$ cat config.mk
export PLATFORM = asap7
export DESIGN_NAME = led_matrix_driver_flat
export DESIGN_NICKNAME = d
export VERILOG_FILES = /design/src/rtl/matrix_pkg.sv /design/src/rtl/led_matrix_driver_if.sv /design/src/rtl/led_matrix_driver_scan_timer.sv /design/src/rtl/led_matrix_driver.sv /design/src/flat_wrapper.sv
export SDC_FILE = /design/constraint.sdc
export NUM_CORES = 1
export LEC_CHECK = 0
export ABC_AREA = 0
export BUFFER_PORTS_ARGS = -buffer_cell BUFx2_ASAP7_75t_R
export CAP_MARGIN = 20
export CORE_ASPECT_RATIO = 1.4
export CORE_MARGIN = 1
export CORE_UTILIZATION = 30
export CORNER = WC
export DETAILED_ROUTE_END_ITERATION = 10
export MAX_ROUTING_LAYER = M5
export PLACE_DENSITY = 0.62
export SLEW_MARGIN = 20
export SYNTH_ARGS = -nofsm -noshare
export SYNTH_HDL_FRONTEND = slang
export SYNTH_HIERARCHICAL = 1
export SYNTH_MINIMUM_KEEP_SIZE = 0
export SYNTH_SLANG_ARGS = --single-unit
$ cat constraint.sdc
# times in ps, capacitances in fF
create_clock -name system_clk -period 910 [get_ports system_clk]
set_input_delay 91 -clock system_clk [delete_from_list [all_inputs] [get_ports system_clk]]
set_output_delay 91 -clock system_clk [all_outputs]
set_load 10 [all_outputs]
$ cat src/rtl/matrix_pkg.sv
// ============================================================================
// matrix_pkg
// Shared geometry, types and pixel indexing for the 8x8 LED matrix blocks.
// Revision: 1.0 - initial release
// ============================================================================
`default_nettype none

package matrix_pkg;

  localparam int MATRIX_ROWS = 8;
  localparam int MATRIX_COLS = 8;
  localparam int FB_W        = 64;
  localparam int ROW_W       = 3;

  typedef logic [ROW_W-1:0] row_idx_t;

  // SCAN_LOAD is the single post-reset cycle that loads the first frame
  // without advancing the counters.
  typedef enum logic [0:0] {
    SCAN_LOAD = 1'b0,
    SCAN_RUN  = 1'b1
  } scan_state_t;

  // Pixel (r,c) lives at bit 8*r + c of the framebuffer.
  function automatic logic [5:0] idx(input row_idx_t r, input logic [2:0] c);
    return {r, c};
  endfunction

endpackage

`default_nettype wire

$ cat src/rtl/led_matrix_driver_if.sv
// ============================================================================
// led_matrix_driver_if
// Framebuffer input and row/column pin outputs of the matrix driver.
// Revision: 1.0 - initial release
// ============================================================================
`default_nettype none

interface led_matrix_driver_if;
  import matrix_pkg::*;

  logic [FB_W-1:0]        framebuffer;
  logic [MATRIX_ROWS-1:0] row;
  logic [MATRIX_COLS-1:0] col;

  // Producer side: supplies pixels, observes the pins.
  modport master (output framebuffer, input row, input col);
  // Driver side: consumes pixels, drives the pins.
  modport slave  (input framebuffer, output row, output col);

endinterface

`default_nettype wire

$ cat src/rtl/led_matrix_driver_scan_timer.sv
// ============================================================================
// scan_timer
// Row dwell divider and row counter. Outputs are the next-state values so the
// caller can register its outputs on the same edge without extra lag.
// Revision: 1.0 - initial release
// ============================================================================
`default_nettype none

module scan_timer
  import matrix_pkg::*;
#(
  parameter int SCAN_DIV     = 10000,
  parameter int BLANK_CYCLES = 16
) (
  input  logic     system_clk,
  input  logic     rst,
  output row_idx_t row_idx_o,
  output logic     blank_o,
  output logic     frame_start_o
);

  localparam int             DIV_W    = (SCAN_DIV > 1) ? $clog2(SCAN_DIV) : 1;
  localparam logic [DIV_W-1:0] DIV_LAST = DIV_W'(SCAN_DIV - 1);

  scan_state_t      state_q, state_d;
  logic [DIV_W-1:0] div_cnt_q, div_cnt_d;
  row_idx_t         row_idx_q, row_idx_d;
  logic             div_wrap;

  // State and counter registers; reset parks at row 0, divider 0.
  always_ff @(posedge system_clk or posedge rst) begin
    if (rst) begin
      state_q   <= SCAN_LOAD;
      div_cnt_q <= '0;
      row_idx_q <= '0;
    end else begin
      state_q   <= state_d;
      div_cnt_q <= div_cnt_d;
      row_idx_q <= row_idx_d;
    end
  end

  // Next-state: the load cycle holds the counters at 0 so it counts as the
  // first clock of row 0; afterwards the divider runs and bumps the row.
  always_comb begin
    state_d       = state_q;
    div_cnt_d     = div_cnt_q;
    row_idx_d     = row_idx_q;
    div_wrap      = (div_cnt_q == DIV_LAST);
    frame_start_o = 1'b0;
    case (state_q)
      SCAN_LOAD: begin
        state_d       = SCAN_RUN;
        frame_start_o = 1'b1;
      end
      default: begin
        if (div_wrap) begin
          div_cnt_d     = '0;
          row_idx_d     = row_idx_q + 1'b1;
          frame_start_o = (row_idx_q == row_idx_t'(MATRIX_ROWS - 1));
        end else begin
          div_cnt_d = div_cnt_q + 1'b1;
        end
      end
    endcase
  end

  assign row_idx_o = row_idx_d;

  generate
    if (BLANK_CYCLES == 0) begin : g_no_blank
      assign blank_o = 1'b0;
    end else begin : g_blank
      assign blank_o = (div_cnt_d < DIV_W'(BLANK_CYCLES));
    end
  endgenerate

endmodule

`default_nettype wire

$ cat src/rtl/led_matrix_driver.sv
// ============================================================================
// led_matrix_driver
// Row-scanned 8x8 LED matrix driver with per-frame shadow framebuffer and a
// blanking window at the start of every row.
// Revision: 1.0 - initial release
// ============================================================================
`default_nettype none

module led_matrix_driver
  import matrix_pkg::*;
#(
  parameter int SCAN_DIV     = 10000,
  parameter int BLANK_CYCLES = 16,
  parameter bit ROW_ACT_LOW  = 1'b0,
  parameter bit COL_ACT_LOW  = 1'b1
) (
  input  logic               system_clk,
  input  logic               rst,
  led_matrix_driver_if.slave bus
);

  localparam logic [MATRIX_ROWS-1:0] ROW_OFF = {MATRIX_ROWS{ROW_ACT_LOW}};
  localparam logic [MATRIX_COLS-1:0] COL_OFF = {MATRIX_COLS{COL_ACT_LOW}};

  row_idx_t               row_idx;
  logic                   blank;
  logic                   frame_start;
  logic [FB_W-1:0]        shadow_q, shadow_d;
  logic [MATRIX_ROWS-1:0] row_q, row_d;
  logic [MATRIX_COLS-1:0] col_q, col_d;
  logic [MATRIX_COLS-1:0] row_pixels;
  logic [MATRIX_ROWS-1:0] row_onehot;

  scan_timer #(
    .SCAN_DIV     (SCAN_DIV),
    .BLANK_CYCLES (BLANK_CYCLES)
  ) u_scan_timer (
    .system_clk    (system_clk),
    .rst           (rst),
    .row_idx_o     (row_idx),
    .blank_o       (blank),
    .frame_start_o (frame_start)
  );

  // Output data: a frame-start edge displays the framebuffer being latched.
  always_comb begin
    shadow_d   = frame_start ? bus.framebuffer : shadow_q;
    row_pixels = shadow_d[idx(row_idx, 3'd0) +: MATRIX_COLS];
    row_onehot = {{(MATRIX_ROWS-1){1'b0}}, 1'b1} << row_idx;
    row_d      = ROW_OFF;
    col_d      = COL_OFF;
    if (!blank) begin
      row_d = row_onehot ^ ROW_OFF;
      col_d = row_pixels ^ COL_OFF;
    end
  end

  // Shadow and pin registers; reset drives every pin inactive immediately.
  always_ff @(posedge system_clk or posedge rst) begin
    if (rst) begin
      shadow_q <= '0;
      row_q    <= ROW_OFF;
      col_q    <= COL_OFF;
    end else begin
      shadow_q <= shadow_d;
      row_q    <= row_d;
      col_q    <= col_d;
    end
  end

  assign bus.row = row_q;
  assign bus.col = col_q;

endmodule

`default_nettype wire

$ cat src/flat_wrapper.sv
// flat-port wrapper written by rule: the top's interface ports become plain ports
module led_matrix_driver_flat import matrix_pkg::*;
#(
  parameter int SCAN_DIV     = 10000,
  parameter int BLANK_CYCLES = 16,
  parameter bit ROW_ACT_LOW  = 1'b0,
  parameter bit COL_ACT_LOW  = 1'b1
)
  (system_clk, rst, bus_framebuffer, bus_row, bus_col);
  led_matrix_driver_if bus_i ();
  input  logic system_clk;
  input  logic rst;
  input wire logic [$bits(bus_i.framebuffer)-1:0] bus_framebuffer;
  output wire logic [$bits(bus_i.row)-1:0] bus_row;
  output wire logic [$bits(bus_i.col)-1:0] bus_col;
  assign bus_i.framebuffer = bus_framebuffer;
  assign bus_row = bus_i.row;
  assign bus_col = bus_i.col;
  led_matrix_driver #(.SCAN_DIV(SCAN_DIV), .BLANK_CYCLES(BLANK_CYCLES), .ROW_ACT_LOW(ROW_ACT_LOW), .COL_ACT_LOW(COL_ACT_LOW)) u_core (.system_clk(system_clk), .rst(rst), .bus(bus_i));
endmodule
After elaboration in Yosys (flattened, before gate mapping)
Index checks and enable logic that the tools add are counted.

Add/sub/neg operators: 2. Magnitude comparators: 1. Eq/ne operators: 2. Shift-type cells: 2. Muxes and demuxes: 9. Bitwise gates (word level): 1.

Operators by type and width (count): 64-bit 2-to-1 mux (1); 64-bit by 7-bit indexed part select with 8-bit output (1); 14-bit 2-to-1 mux (2); 8-bit 2-to-1 mux (2); 14-bit by 1-bit adder with 14-bit output, second input constant (1); 14-bit == test, second input constant (1); 14-bit by 5-bit less-than comparator with 1-bit output, second input constant (1); 8-bit NOT (1); 1-bit by 3-bit << shifter with 8-bit output, first input constant (1); 3-bit 2-to-1 mux (2); 3-bit by 1-bit adder with 3-bit output, second input constant (1); 3-bit == test, second input constant (1); 1-bit 2-to-1 mux (2).

Bits in registers: 98. Bits of input ports: 66.

Longest topological paths before layout
Gate-level depths: netlist of the first run.

Word-level depth: 7. Gate-level depth with buffers: 14. Mapped depth without buffers: 10.

Modules after synthesis
The synthesis of the first run kept the hierarchy.

By module, submodules not included: led_matrix_driver (instances 1, cells an instance 304, area an instance 52.211 um^2, seq. area each 30.326 um^2); scan_timer (instances 1, cells an instance 78, area an instance 13.122 um^2, seq. area each 6.823 um^2).

Worst setup path after synthesis of the first run
No wires, ideal clock.

Path kind: register to register. Start: register u_core.u_scan_timer.state_q. End: register u_core.col_q[0] (netlist: u_core/bus.col[0]). Arrival: 645.6 ps. Data required time: 870.3 ps. Setup slack: 224.7 ps. Stages on the path, launching flop included: 11. Path buffers: 1. Period minus slack after synthesis: 685.3 ps. Cell sequence: DFFASRHQNx1 OR5x2 OR4x1 OR4x1 OA211x2 OR5x1 NOR3x2 INVx1 AND2x2 BUFx2 AOI22x1.

RTL lines: from (decl) (RTL line led_matrix_driver_scan_timer.sv:25) `scan_state_t state_q, state_d;`; from (signal assigned) (RTL line led_matrix_driver_scan_timer.sv:37) `state_q <= state_d;`; 14-bit 2-to-1 mux (RTL line led_matrix_driver_scan_timer.sv:51) `case (state_q)`; 14-bit by 5-bit less-than comparator with 1-bit output (RTL line led_matrix_driver_scan_timer.sv:74) `assign blank_o = (div_cnt_d < DIV_W'(BLANK_CYCLES));`; net u_core.blank (RTL line led_matrix_driver.sv:26) `logic blank;`; 8-bit 2-to-1 mux (RTL line led_matrix_driver.sv:52) `if (!blank) begin`; net u_core.col_d[0] (RTL line led_matrix_driver.sv:30) `logic [MATRIX_COLS-1:0] col_q, col_d;`; to (signal assigned) (RTL line led_matrix_driver.sv:67) `col_q <= col_d;`; to (decl) (RTL line led_matrix_driver.sv:30).

The timed path passes the listed nets, and every way through them passes these cells.

Worst setup path after layout of the first run
Start: register u_core.u_scan_timer.div_cnt_q[8]. End: register u_core.col_q[3] (netlist: u_core/bus.col[3]).

Cells in the longest elaborated chain, start to end: 7.

Ends and longest elaborated chain: from (decl) (RTL line led_matrix_driver_scan_timer.sv:26) `logic [DIV_W-1:0] div_cnt_q, div_cnt_d;`; from (signal assigned) (RTL line led_matrix_driver_scan_timer.sv:38) `div_cnt_q <= div_cnt_d;`; 14-bit == test (RTL line led_matrix_driver_scan_timer.sv:49) `div_wrap = (div_cnt_q == DIV_LAST);`; 1-bit 2-to-1 mux (RTL line led_matrix_driver_scan_timer.sv:57) `if (div_wrap) begin`; 1-bit 2-to-1 mux (RTL line led_matrix_driver_scan_timer.sv:51); net u_core.frame_start (RTL line led_matrix_driver.sv:27) `logic frame_start;`; 64-bit 2-to-1 mux (RTL line led_matrix_driver.sv:47) `shadow_d = frame_start ? bus.framebuffer : shadow_q;`; net u_core.shadow_d[3] (RTL line led_matrix_driver.sv:28) `logic [FB_W-1:0] shadow_q, shadow_d;`; 64-bit by 7-bit indexed part select with 8-bit output (RTL line led_matrix_driver.sv:48) `row_pixels = shadow_d[idx(row_idx, 3'd0) +: MATRIX_COLS];`; 8-bit NOT (no source line); 8-bit 2-to-1 mux (RTL line led_matrix_driver.sv:52); net u_core.col_d[3] (RTL line led_matrix_driver.sv:30).

The timed path passes the listed nets, and every way through them passes these cells.

==> qor.yml, run 1 <==
status: "completed"
leakagePower_nw: 649
slew-limit-headroom: 0.356
route.detailed.wl_per_inst_um: 2.07
floorplan.io_pins: 82
place.port_buffers: 81
areaGrowthSynthToFinish_pct: 21.0
layout.nets: 621
power.clock.fraction: 0.242
switchingPower_mw: 0.0830
timing_worst_slew_pin_value_ps: 206
detail_route.wirelength_um: 1420
die_h_um: 19.5
share_comb_of_total_power: 0.303
maxClockFrequency_mhz: 1260
timing_max_transition_violations_final: 0
worstSkewPairLatency_ps: 97
max-vdd-ir-drop_v: 0.00103
final-instance-count-excl-fill: 688
clk_path_buf_depth: 2
grt_max_degree: 52
drive_gt1_frac: 0.298
ctsHoldBuffers: 0
totalNegativeSetupSlack_ps: 0
dieArea_um2: 282
antennaDiodeCount: 0
power.share.sequential: 0.456
globalRoute.totalOverflow: 0
final_common_cell: "TIEHIx1"
global_route_wire_length_before_repair_um: 2210
internal_power_mw: 0.142
cts_tree: "done"
drt_drc_violations_left: 0
cp_data_arrival_time_ps: 859
track_usage: 0.0813
max_cap_viol_count: 0
worst-path-max-fanout: 49
clock_skew_ps: 7.78
initial_utilization: 0.304
drt_first_pass_iters: 3
synthesis.area_um2: 65.3
yosysWarningCount: 34
timing.final.hold_violations: 0
first_global_vias: 4057
dr_total_vias: 4286
seq_total_area_yosys: 0.569
synthDistinctLibCells: 29
top_library_cells_by_usage_in_the_layout_fill_and_taps_aside: "TIEHIx1 (99), DFFASRHQNx1 (98), BUFx2 (87)"
cts-buffers-inserted: 9
number_of_drc_markers_in_iteration_0: 101
criticalPathCategory: "reg2reg"
critical_path.startpoint_type: "flip-flop"
cts-htree-levels: 3
fp-row-count: 64
postCtsSetupBuffers: 0
place.detailed.instances: 669
setup_repair_after_global_routing_missed_its_margin: "no"
endpoint_class_of_the_critical_path: "flip-flop"
final_worst_path_period_share: 0.874
gp_congestion: 0.596
timing.final.crit_period_ps: 796
placed_area_um2: 77.0
synth_cells: 382
hpwlAfterDp_um: 1060
min_path_type: "in2reg"
finalSetupViolCount: 0
power.switching_fraction: 0.367
route.antenna.remaining_nets: 0
synth.avg_cell_area_um2: 0.171
finalInstanceArea_um2: 79.1
total_power_draw_mw: 0.226
clk_transition_reported_paths_ps: 46
pwrdens_mw_per_mm2: 2860
core-area_um2: 215
die_w_um: 14.5
cp.required_ps: 973
yosys_register_bits: 98
clock_sink_count: 98
clock-root-buffer: "BUFx4"
cts-resized-gates: 0
routed_via_density: 6.23
[sequential cells by signal (all words and copies together), names as in the netlist]
signal                         cells
u_core/shadow_q                   64
u_core/u_scan_timer/row_idx_q      3
u_core/u_scan_timer/div_cnt_q     14
u_core/u_scan_timer/state_q        1
u_core/bus.col                     8
u_core/bus.row                     8
[Yosys cell counts]
cell,n,share of area
OR2x4,1,0.0018
NAND2x1,6,0.0080
OR4x1,3,0.0047
NOR3x2,1,0.0045
NOR2x1,67,0.090
AO221x1,16,0.036
AOI22x1,8,0.018
OR5x2,1,0.0020
AO22x1,16,0.032
XOR2x2,8,0.020
OR5x1,1,0.0018
AND2x2,11,0.015
DFFASRHQNx1,98,0.57
OA211x2,2,0.0036
BUFx12f,4,0.016
AND3x1,9,0.012
OR2x2,2,0.0027
INVx1,25,0.017
BUFx6f,2,0.0045
OA21x2,1,0.0016
AOI21x1,1,0.0018
AO21x1,31,0.042
TIEHIx1,2,0.0013
XNOR2x2,1,0.0025
OR3x1,8,0.011
BUFx2,10,0.011
AO21x2,32,0.050
OAI21x1,6,0.011
BUFx3,9,0.012
[through the flow]
step,util,setup slack [ps],hold slack (ps)
after CTS,0.367,120,17.4
after global routing,0.368,81.7,14.8
after detailed placement,0.359,128,96.4
after floorplan,-,225,91.8
final,0.368,114,21.3
after global placement,0.359,142,94.8
[per-layer routing]
layer	track usage	routed length (µm)
M2	0.133	511
M3	0.131	746
M4	0.0156	101
M5	0.0238	63
M6	-	0
M7	-	0
[worst max-delay path, cell delays in order, from the launching register on]
cell and delay, ps:
DFFASRHQNx1 126, OR3x1 61, OR4x1 60, OR3x1 79, OR3x1 68, OAI21x1 55, BUFx6f 75, BUFx2 80
NOR2x1 26, AO21x1 40, AO221x1 52, AOI22x1 23
[layout make-up]
class	count	area [µm²]
fillers	1022	136
flip-flops and latches	98	37.1
multi-input cells	232	24.1
repair buffers	90	6.77
tie cells	99	4.33
well taps	128	3.73
clock buffers	11	1.17
inverters	25	1.14
clock inverters	5	0.656
[worst paths after layout]
check | startpoint | to | slack, ps | cells after the start
worst min register to register | u_core/shadow_q[52]$_DFF_PP0_ | u_core/shadow_q[52]$_DFF_PP0_ | 95 | 2
worst max register to register | u_core/u_scan_timer/div_cnt_q[8]$_DFF_PP0_ | u_core/bus.col[3]$_DFF_PP1_ | 114 | 11
min in group asynchronous | rst | u_core/u_scan_timer/div_cnt_q[1]$_DFFE_PP0P_ | 31 | 3
worst max-delay path | u_core/u_scan_timer/div_cnt_q[8]$_DFF_PP0_ | u_core/bus.col[3]$_DFF_PP1_ | 114 | 11
max in group asynchronous | rst | u_core/bus.col[7]$_DFF_PP1_ | 596 | 4
worst min-delay path | bus_framebuffer[61] | u_core/shadow_q[61]$_DFF_PP0_ | 21 | 2
[logic make-up after synthesis]
group | Yosys count | synth area share
AO/OA/AOI/OAI | 113 | 0.195
XOR/XNOR | 9 | 0.0221
buffers and inverters | 50 | 0.0605
flip-flops | 98 | 0.569
other | 2 | 0.00134
AND/OR/NAND/NOR | 110 | 0.153
[power by group through the flow]
stage	logic [mW]	clock network (mW)	registers, mW
2_1_floorplan	0.0569	0	0.104
3_3_place_gp	0.0678	0	0.105
3_5_place_dp	0.0684	0	0.105
4_1_cts	0.0685	0.0551	0.103
5_1_grt	0.0719	0.0579	0.104
6_report	0.0684	0.0547	0.103
Power figures use the tool's default switching activity.
==> inputs of run 2 (changes only) <==
- RECOVER_POWER: unset -> 50
==> run 2 against run 1 <==
Effect of this change:
- the flow now finishes with violations (max-slew violations)
- largest cell class unchanged
- core utilization hardly changed
- maximum frequency about the same
- sequential share of layout area increased by 0.061 points
- non-clock buffer count stayed put
- first-iteration DRC count stayed put
- sequential power hardly changed
- clock skew about the same
- critical path type unchanged
- clock power about the same
- setup slack hardly changed
==> qor.yml, run 2 (synthesis results as in run 1) <==
finalSetupViolCount: 0  # unchanged
reg2regPathDepth: 11  # unchanged
core-area_um2: 215  # unchanged
max_cap_viol_count: 0  # unchanged
die_w_um: 14.5  # unchanged
cp.required_ps: 973  # about the same
drive_gt1_frac: 0.296  # -0.00179
max_flop_register: "u_core/shadow_q"
worstReg2RegStart: "u_core/u_scan_timer/div_cnt_q[8]$_DFF_PP0_"
max_stage_delay_ps: 126  # about the same
route.antenna.remaining_nets: 0  # unchanged
status: "finished, violations left"
antennaDiodeCount: 0  # unchanged
dr_total_vias: 4286  # unchanged
clk_path_buf_depth: 2  # unchanged
crit_path_start: "u_core/u_scan_timer/div_cnt_q[8]$_DFF_PP0_"
dieArea_um2: 282  # unchanged
maxClockFrequency_mhz: 1260  # about the same
path_buf_inv: 2  # unchanged
total_power_draw_mw: 0.226  # about the same
cp.depth: 11  # unchanged
path_delay_family: "simple AND/OR/NAND/NOR gates"
internal_power_mw: 0.143  # about the same
share_comb_of_total_power: 0.302  # about the same
min_path_type: "in2reg"
cts_tree: "done"
timing.final.crit_period_ps: 796  # +0.0450 ps
power.share.sequential: 0.456  # about the same
timing.rr.end: "u_core/bus.col[3]$_DFF_PP1_"
global_route_wire_length_before_repair_um: 2210  # unchanged
globalRoute.totalOverflow: 0  # unchanged
pwrdens_mw_per_mm2: 2860  # +0.14%
rrSetupSlack_ps: 114  # about the same
cts-htree-levels: 3  # unchanged
cts-buffers-inserted: 9  # unchanged
postCtsSetupBuffers: 0  # unchanged
largestRegisters: "u_core/shadow_q: 64 flops, u_core/u_scan_timer/div_cnt_q: 14 flops"
worst_hold_slack_ps: 21.3  # -0.00120 ps
areaGrowthSynthToFinish_pct: 20.9
leakagePower_nw: 646  # -0.38%
timing_worst_slew_pin_value_ps: 704  # +497 ps
worst-path-max-fanout: 49  # unchanged
place.port_buffers: 81  # unchanged
worstSkewPairLatency_ps: 97  # about the same
clock_skew_ps: 7.78  # -0.00141 ps
endpoint_class_of_the_critical_path: "flip-flop"
power.clock.fraction: 0.242  # about the same
drt_drc_violations_left: 0  # unchanged
layout.nets: 621  # unchanged
cts-resized-gates: 0  # unchanged
number_of_drc_markers_in_iteration_0: 101  # unchanged
drt_first_pass_iters: 3  # unchanged
filler_cell_count: 1022  # unchanged
totalNegativeSetupSlack_ps: 0  # unchanged
switchingPower_mw: 0.0830  # about the same
die_h_um: 19.5  # unchanged
initial_utilization: 0.304  # unchanged
timing_max_transition_violations_final: 52  # +52
clk_transition_reported_paths_ps: 46  # about the same
criticalPathCategory: "reg2reg"
hpwlAfterDp_um: 1060  # unchanged
clock-root-buffer: "BUFx4"
worstSetupEndpoint: "u_core/bus.col[3]$_DFF_PP1_"
critical_path.cell_chain: "OR3x1 -> OR4x1 -> OR3x1 -> OR3x1 -> OAI21x1 -> BUFx6f -> BUFx2 -> NOR2x1 -> AO21x1 -> AO221x1 -> AOI22x1"
power.switching_fraction: 0.367  # about the same
slew-limit-headroom: -1.20  # -1.55
setup_repair_after_global_routing_missed_its_margin: "no"
floorplan.io_pins: 82  # unchanged
violations: "max-slew violations"
finalInstanceArea_um2: 79.0  # -0.13%
routed_via_density: 6.23  # unchanged
final_common_cell: "TIEHIx1"
gp_congestion: 0.596  # unchanged
detail_route.wirelength_um: 1420  # unchanged
cp_common_cell: "OR3x1"
max-vdd-ir-drop_v: 0.00103  # about the same
fp-row-count: 64  # unchanged
cp_data_arrival_time_ps: 859  # about the same
largest_register_ff_count: 64  # unchanged
ctsHoldBuffers: 0  # unchanged
grt_max_degree: 52  # unchanged
timing.final.hold_violations: 0  # unchanged
final_worst_path_period_share: 0.874  # about the same
cpMaxStageDelayCell: "DFFASRHQNx1"
critical_path.startpoint_type: "flip-flop"
track_usage: 0.0813  # unchanged
clock_sink_count: 98  # unchanged
route.detailed.wl_per_inst_um: 2.07  # unchanged
top_library_cells_by_usage_in_the_layout_fill_and_taps_aside: "TIEHIx1 (99), DFFASRHQNx1 (98), BUFx2 (89)"
placed_area_um2: 77.0  # unchanged
first_global_vias: 4057  # unchanged
[run 2: per-layer routing]
layer	track usage	up-vias	wire, µm
M7	-	-	0
M2	0.133	2446	511
M4	0.0156	66	101
M3	0.131	230	746
M5	0.0238	0	63
M1	-	1544	-
M6	-	0	0
[run 2: layout make-up]
class | count | area, µm² | area share
Sequential cell | 98 | 37.1 | 0.470
Clock inverter | 5 | 0.656 | 0.00831
Multi-Input combinational cell | 232 | 24.1 | 0.306
Tie cell | 99 | 4.33 | 0.0548
Timing Repair Buffer | 90 | 6.71 | 0.0849
Clock buffer | 11 | 1.17 | 0.0148
Inverter | 25 | 1.09 | 0.0138
Tap cell | 128 | 3.73 | 0.0473
[run 2: how the worst min path moves through the flow]
stage	endpoint	slack [ps]	startpoint	cells past startpoint
3_3_place_gp	u_core/shadow_q[52]$_DFF_PP0_	95	u_core/shadow_q[52]$_DFF_PP0_	2
6_report	u_core/shadow_q[61]$_DFF_PP0_	21	bus_framebuffer[61]	2
5_1_grt	u_core/shadow_q[61]$_DFF_PP0_	15	bus_framebuffer[61]	2
2_1_floorplan	u_core/shadow_q[52]$_DFF_PP0_	92	u_core/shadow_q[52]$_DFF_PP0_	2
3_5_place_dp	u_core/shadow_q[52]$_DFF_PP0_	96	u_core/shadow_q[52]$_DFF_PP0_	2
4_1_cts	u_core/shadow_q[61]$_DFF_PP0_	17	bus_framebuffer[61]	2
[run 2: power groups by stage]
stage,clock network (mW),registers (mW),logic [mW]
4_1_cts,0.0551,0.103,0.0685
5_1_grt,0.0579,0.104,0.0718
2_1_floorplan,0,0.104,0.0569
3_3_place_gp,0,0.105,0.0678
3_5_place_dp,0,0.105,0.0684
6_report,0.0547,0.103,0.0683
[run 2: per-stage QoR]
stage               utilization  instances  worst slack (ps)
floorplan                     -        479               225
global placement          0.359        669               142
detailed placement        0.359        669               128
CTS                       0.367        685               120
global route              0.368        688              81.7
finish                    0.368        688               114
==> inputs of run 3 (changes only) <==
- BUFFER_PORTS_ARGS: -buffer_cell BUFx2_ASAP7_75t_R -> unset
- DONT_BUFFER_PORTS: unset -> 1
- PLACE_DENSITY: 0.62 -> 0.58
- clock period: 910 -> 765 ps (I/O delays scaled with it)
==> run 3 against run 2 <==
Effect of this change:
- the flow now finishes without violations
- clock power is 26% higher
- non-clock buffer count rose by 2
- setup slack worse by 54 ps
- worst hold slack worse by 16 ps
- highest routed layer unchanged
==> qor.yml, run 3 (synthesis results as in run 1) <==
worstSkewPairLatency_ps: 98  # about the same
grtUsagem4: 0.0131  # -0.00253
route.detailed.wl_per_inst_um: 1.92  # -7.2%
worst-path-max-fanout: 10  # -80%
fp-row-count: 64  # unchanged
critical_path.startpoint_type: "flip-flop"
power.clock.fraction: 0.258  # +0.016
criticalPathCategory: "reg2reg"
leakagePower_nw: 649  # +0.35%
core-area_um2: 215  # unchanged
timing.final.crit_period_ps: 704  # -91.5 ps
status: "completed"
crit_path_start: "u_core/u_scan_timer/div_cnt_q[0]$_DFFE_PP0P_"
max_flop_register: "u_core/shadow_q"
path_buf_inv: 2  # unchanged
power.switching_fraction: 0.370  # +0.00290
cp_data_arrival_time_ps: 768  # -91 ps
final-instance-count-excl-fill: 690  # +0.29%
die_h_um: 19.5  # unchanged
totalNegativeSetupSlack_ps: 0  # unchanged
cpMaxStageDelayCell: "DFFASRHQNx1"
grt_use_m2: 0.122  # -0.0114
share_comb_of_total_power: 0.287  # -0.015
clock_skew_ps: 9.11  # +1.34 ps
globalRoute.totalOverflow: 0  # unchanged
drt_first_pass_iters: 4  # +1
finalSetupViolCount: 0  # unchanged
place.port_buffers: 0  # -100%
antennaDiodeCount: 0  # unchanged
clk_transition_reported_paths_ps: 47  # about the same
initial_utilization: 0.304  # unchanged
switchingPower_mw: 0.0991  # +19%
slew-limit-headroom: 0.353  # +1.55
max_stage_delay_ps: 120  # -6 ps
clock-root-buffer: "BUFx4"
dr_total_vias: 4324  # +0.89%
placement.setup.worst_slack_ps: 64.3  # -63.5 ps
route.antenna.remaining_nets: 0  # unchanged
max_cap_viol_count: 0  # unchanged
top_library_cells_by_usage_in_the_layout_fill_and_taps_aside: "TIEHIx1 (99), DFFASRHQNx1 (98), BUFx2 (88)"
drive_gt1_frac: 0.299  # +0.00250
postLayoutSetupSlackWorst_ps: 60.8  # -53.5 ps
grt_max_degree: 53  # +1.9%
final_common_cell: "TIEHIx1"
largest_register_ff_count: 64  # unchanged
cts-resized-gates: 0  # unchanged
path_delay_family: "simple AND/OR/NAND/NOR gates"
global_route_wire_length_before_repair_um: 2060  # -6.6%
routed_via_density: 6.27  # +0.59%
use_m3: 0.116  # -0.0150
first_global_vias: 3891  # -4.1%
cp.required_ps: 829  # -145 ps
clk_path_buf_depth: 2  # unchanged
detail_route.wirelength_um: 1330  # -6.9%
floorplan.io_pins: 82  # unchanged
layout.nets: 623  # +0.32%
internal_power_mw: 0.168  # +18%
filler_cell_count: 983  # -3.8%
timing.final.hold_violations: 0  # unchanged
cts-buffers-inserted: 9  # unchanged
postCtsSetupBuffers: 0  # unchanged
dieArea_um2: 282  # unchanged
ctsHoldBuffers: 64  # +64
largestRegisters: "u_core/shadow_q: 64 flops, u_core/u_scan_timer/div_cnt_q: 14 flops"
track_usage: 0.0745  # -0.00677
hpwlAfterDp_um: 981  # -7.3%
areaGrowthSynthToFinish_pct: 21.5
critical_path.cell_chain: "OR5x2 -> OR4x1 -> BUFx2 -> OR3x1 -> XOR2x2 -> OR5x1 -> NOR3x2 -> INVx1 -> AND2x2 -> AOI22x1"
timing_max_transition_violations_final: 0  # -100%
clock_sink_count: 98  # unchanged
max-vdd-ir-drop_v: 0.00106  # +2.6%
min_path_type: "in2reg"
total_power_draw_mw: 0.268  # +18%
maxClockFrequency_mhz: 1420  # +13%
place.detailed.instances: 593  # -11%
min-delay-start: "bus_framebuffer[8]"
setup_repair_after_global_routing_missed_its_margin: "no"
gp_congestion: 0.616  # +3.3%
number_of_drc_markers_in_iteration_0: 137  # +36%
power.share.sequential: 0.455  # about the same
cts-htree-levels: 3  # unchanged
cts_tree: "done"
endpoint_class_of_the_critical_path: "flip-flop"
timing_worst_slew_pin_value_ps: 207  # -497 ps
global_route.peak_usage_layer: "M2"
die_w_um: 14.5  # unchanged
worstReg2RegStart: "u_core/u_scan_timer/div_cnt_q[0]$_DFFE_PP0P_"
pwrdens_mw_per_mm2: 3380  # +18%
drt_drc_violations_left: 0  # unchanged
final_worst_path_period_share: 0.921  # +0.0462
## run 3: path summary, 6_finish.rpt
kind,slack (ps),cells after the start,to
hold / removal,6,2,u_core/shadow_q[8]$_DFF_PP0_
max in group asynchronous,553,4,u_core/bus.col[1]$_DFF_PP1_
hold reg to reg,97,2,u_core/shadow_q[52]$_DFF_PP0_
setup reg to reg,61,10,u_core/bus.col[1]$_DFF_PP1_
setup / recovery,61,10,u_core/bus.col[1]$_DFF_PP1_
min in group asynchronous,16,3,u_core/u_scan_timer/row_idx_q[1]$_DFF_PP0_
## run 3: final cells by class
type                       instances  area [µm²]  area share
sequential                        98        37.1       0.468
inverter                          25        1.09      0.0138
tap                              128        3.73      0.0470
timing repair buffer              92        6.91      0.0871
multi-input combinational        232        24.1       0.304
tie                               99        4.33      0.0546
clock inverter                     6       0.889      0.0112
clock buffer                      10        1.12      0.0141
## run 3: worst reg2reg max path: stages, from the launching register on
cell and delay [ps]:
DFFASRHQNx1 120, OR5x2 102, OR4x1 68, BUFx2 55
OR3x1 57, XOR2x2 45, OR5x1 81, NOR3x2 28
INVx1 22, AND2x2 60, AOI22x1 34
## run 3: metrics by stage
step                cell area [µm²]  utilization  hold slack [ps]
global placement               71.5        0.333             90.2
floorplan                      69.6            -             88.9
global route                   79.4        0.370            0.194
finish                         79.4        0.370             5.70
detailed placement             71.5        0.333             90.2
CTS                            78.2        0.364             1.40
## run 3: power by group through the flow
stage               Sequential (mW)  Combinational [mW]  Clock [mW]
global placement              0.125              0.0706           0
global route                  0.123              0.0803      0.0735
CTS                           0.122              0.0760      0.0705
detailed placement            0.125              0.0711           0
finish                        0.122              0.0769      0.0691
floorplan                     0.124              0.0676           0
## run 3: metal layers
layer	wire length [µm]	share of wire
M2	473	0.36
M3	667	0.50
M4	112	0.085
M5	72	0.054
M6	0	0
M7	0	0
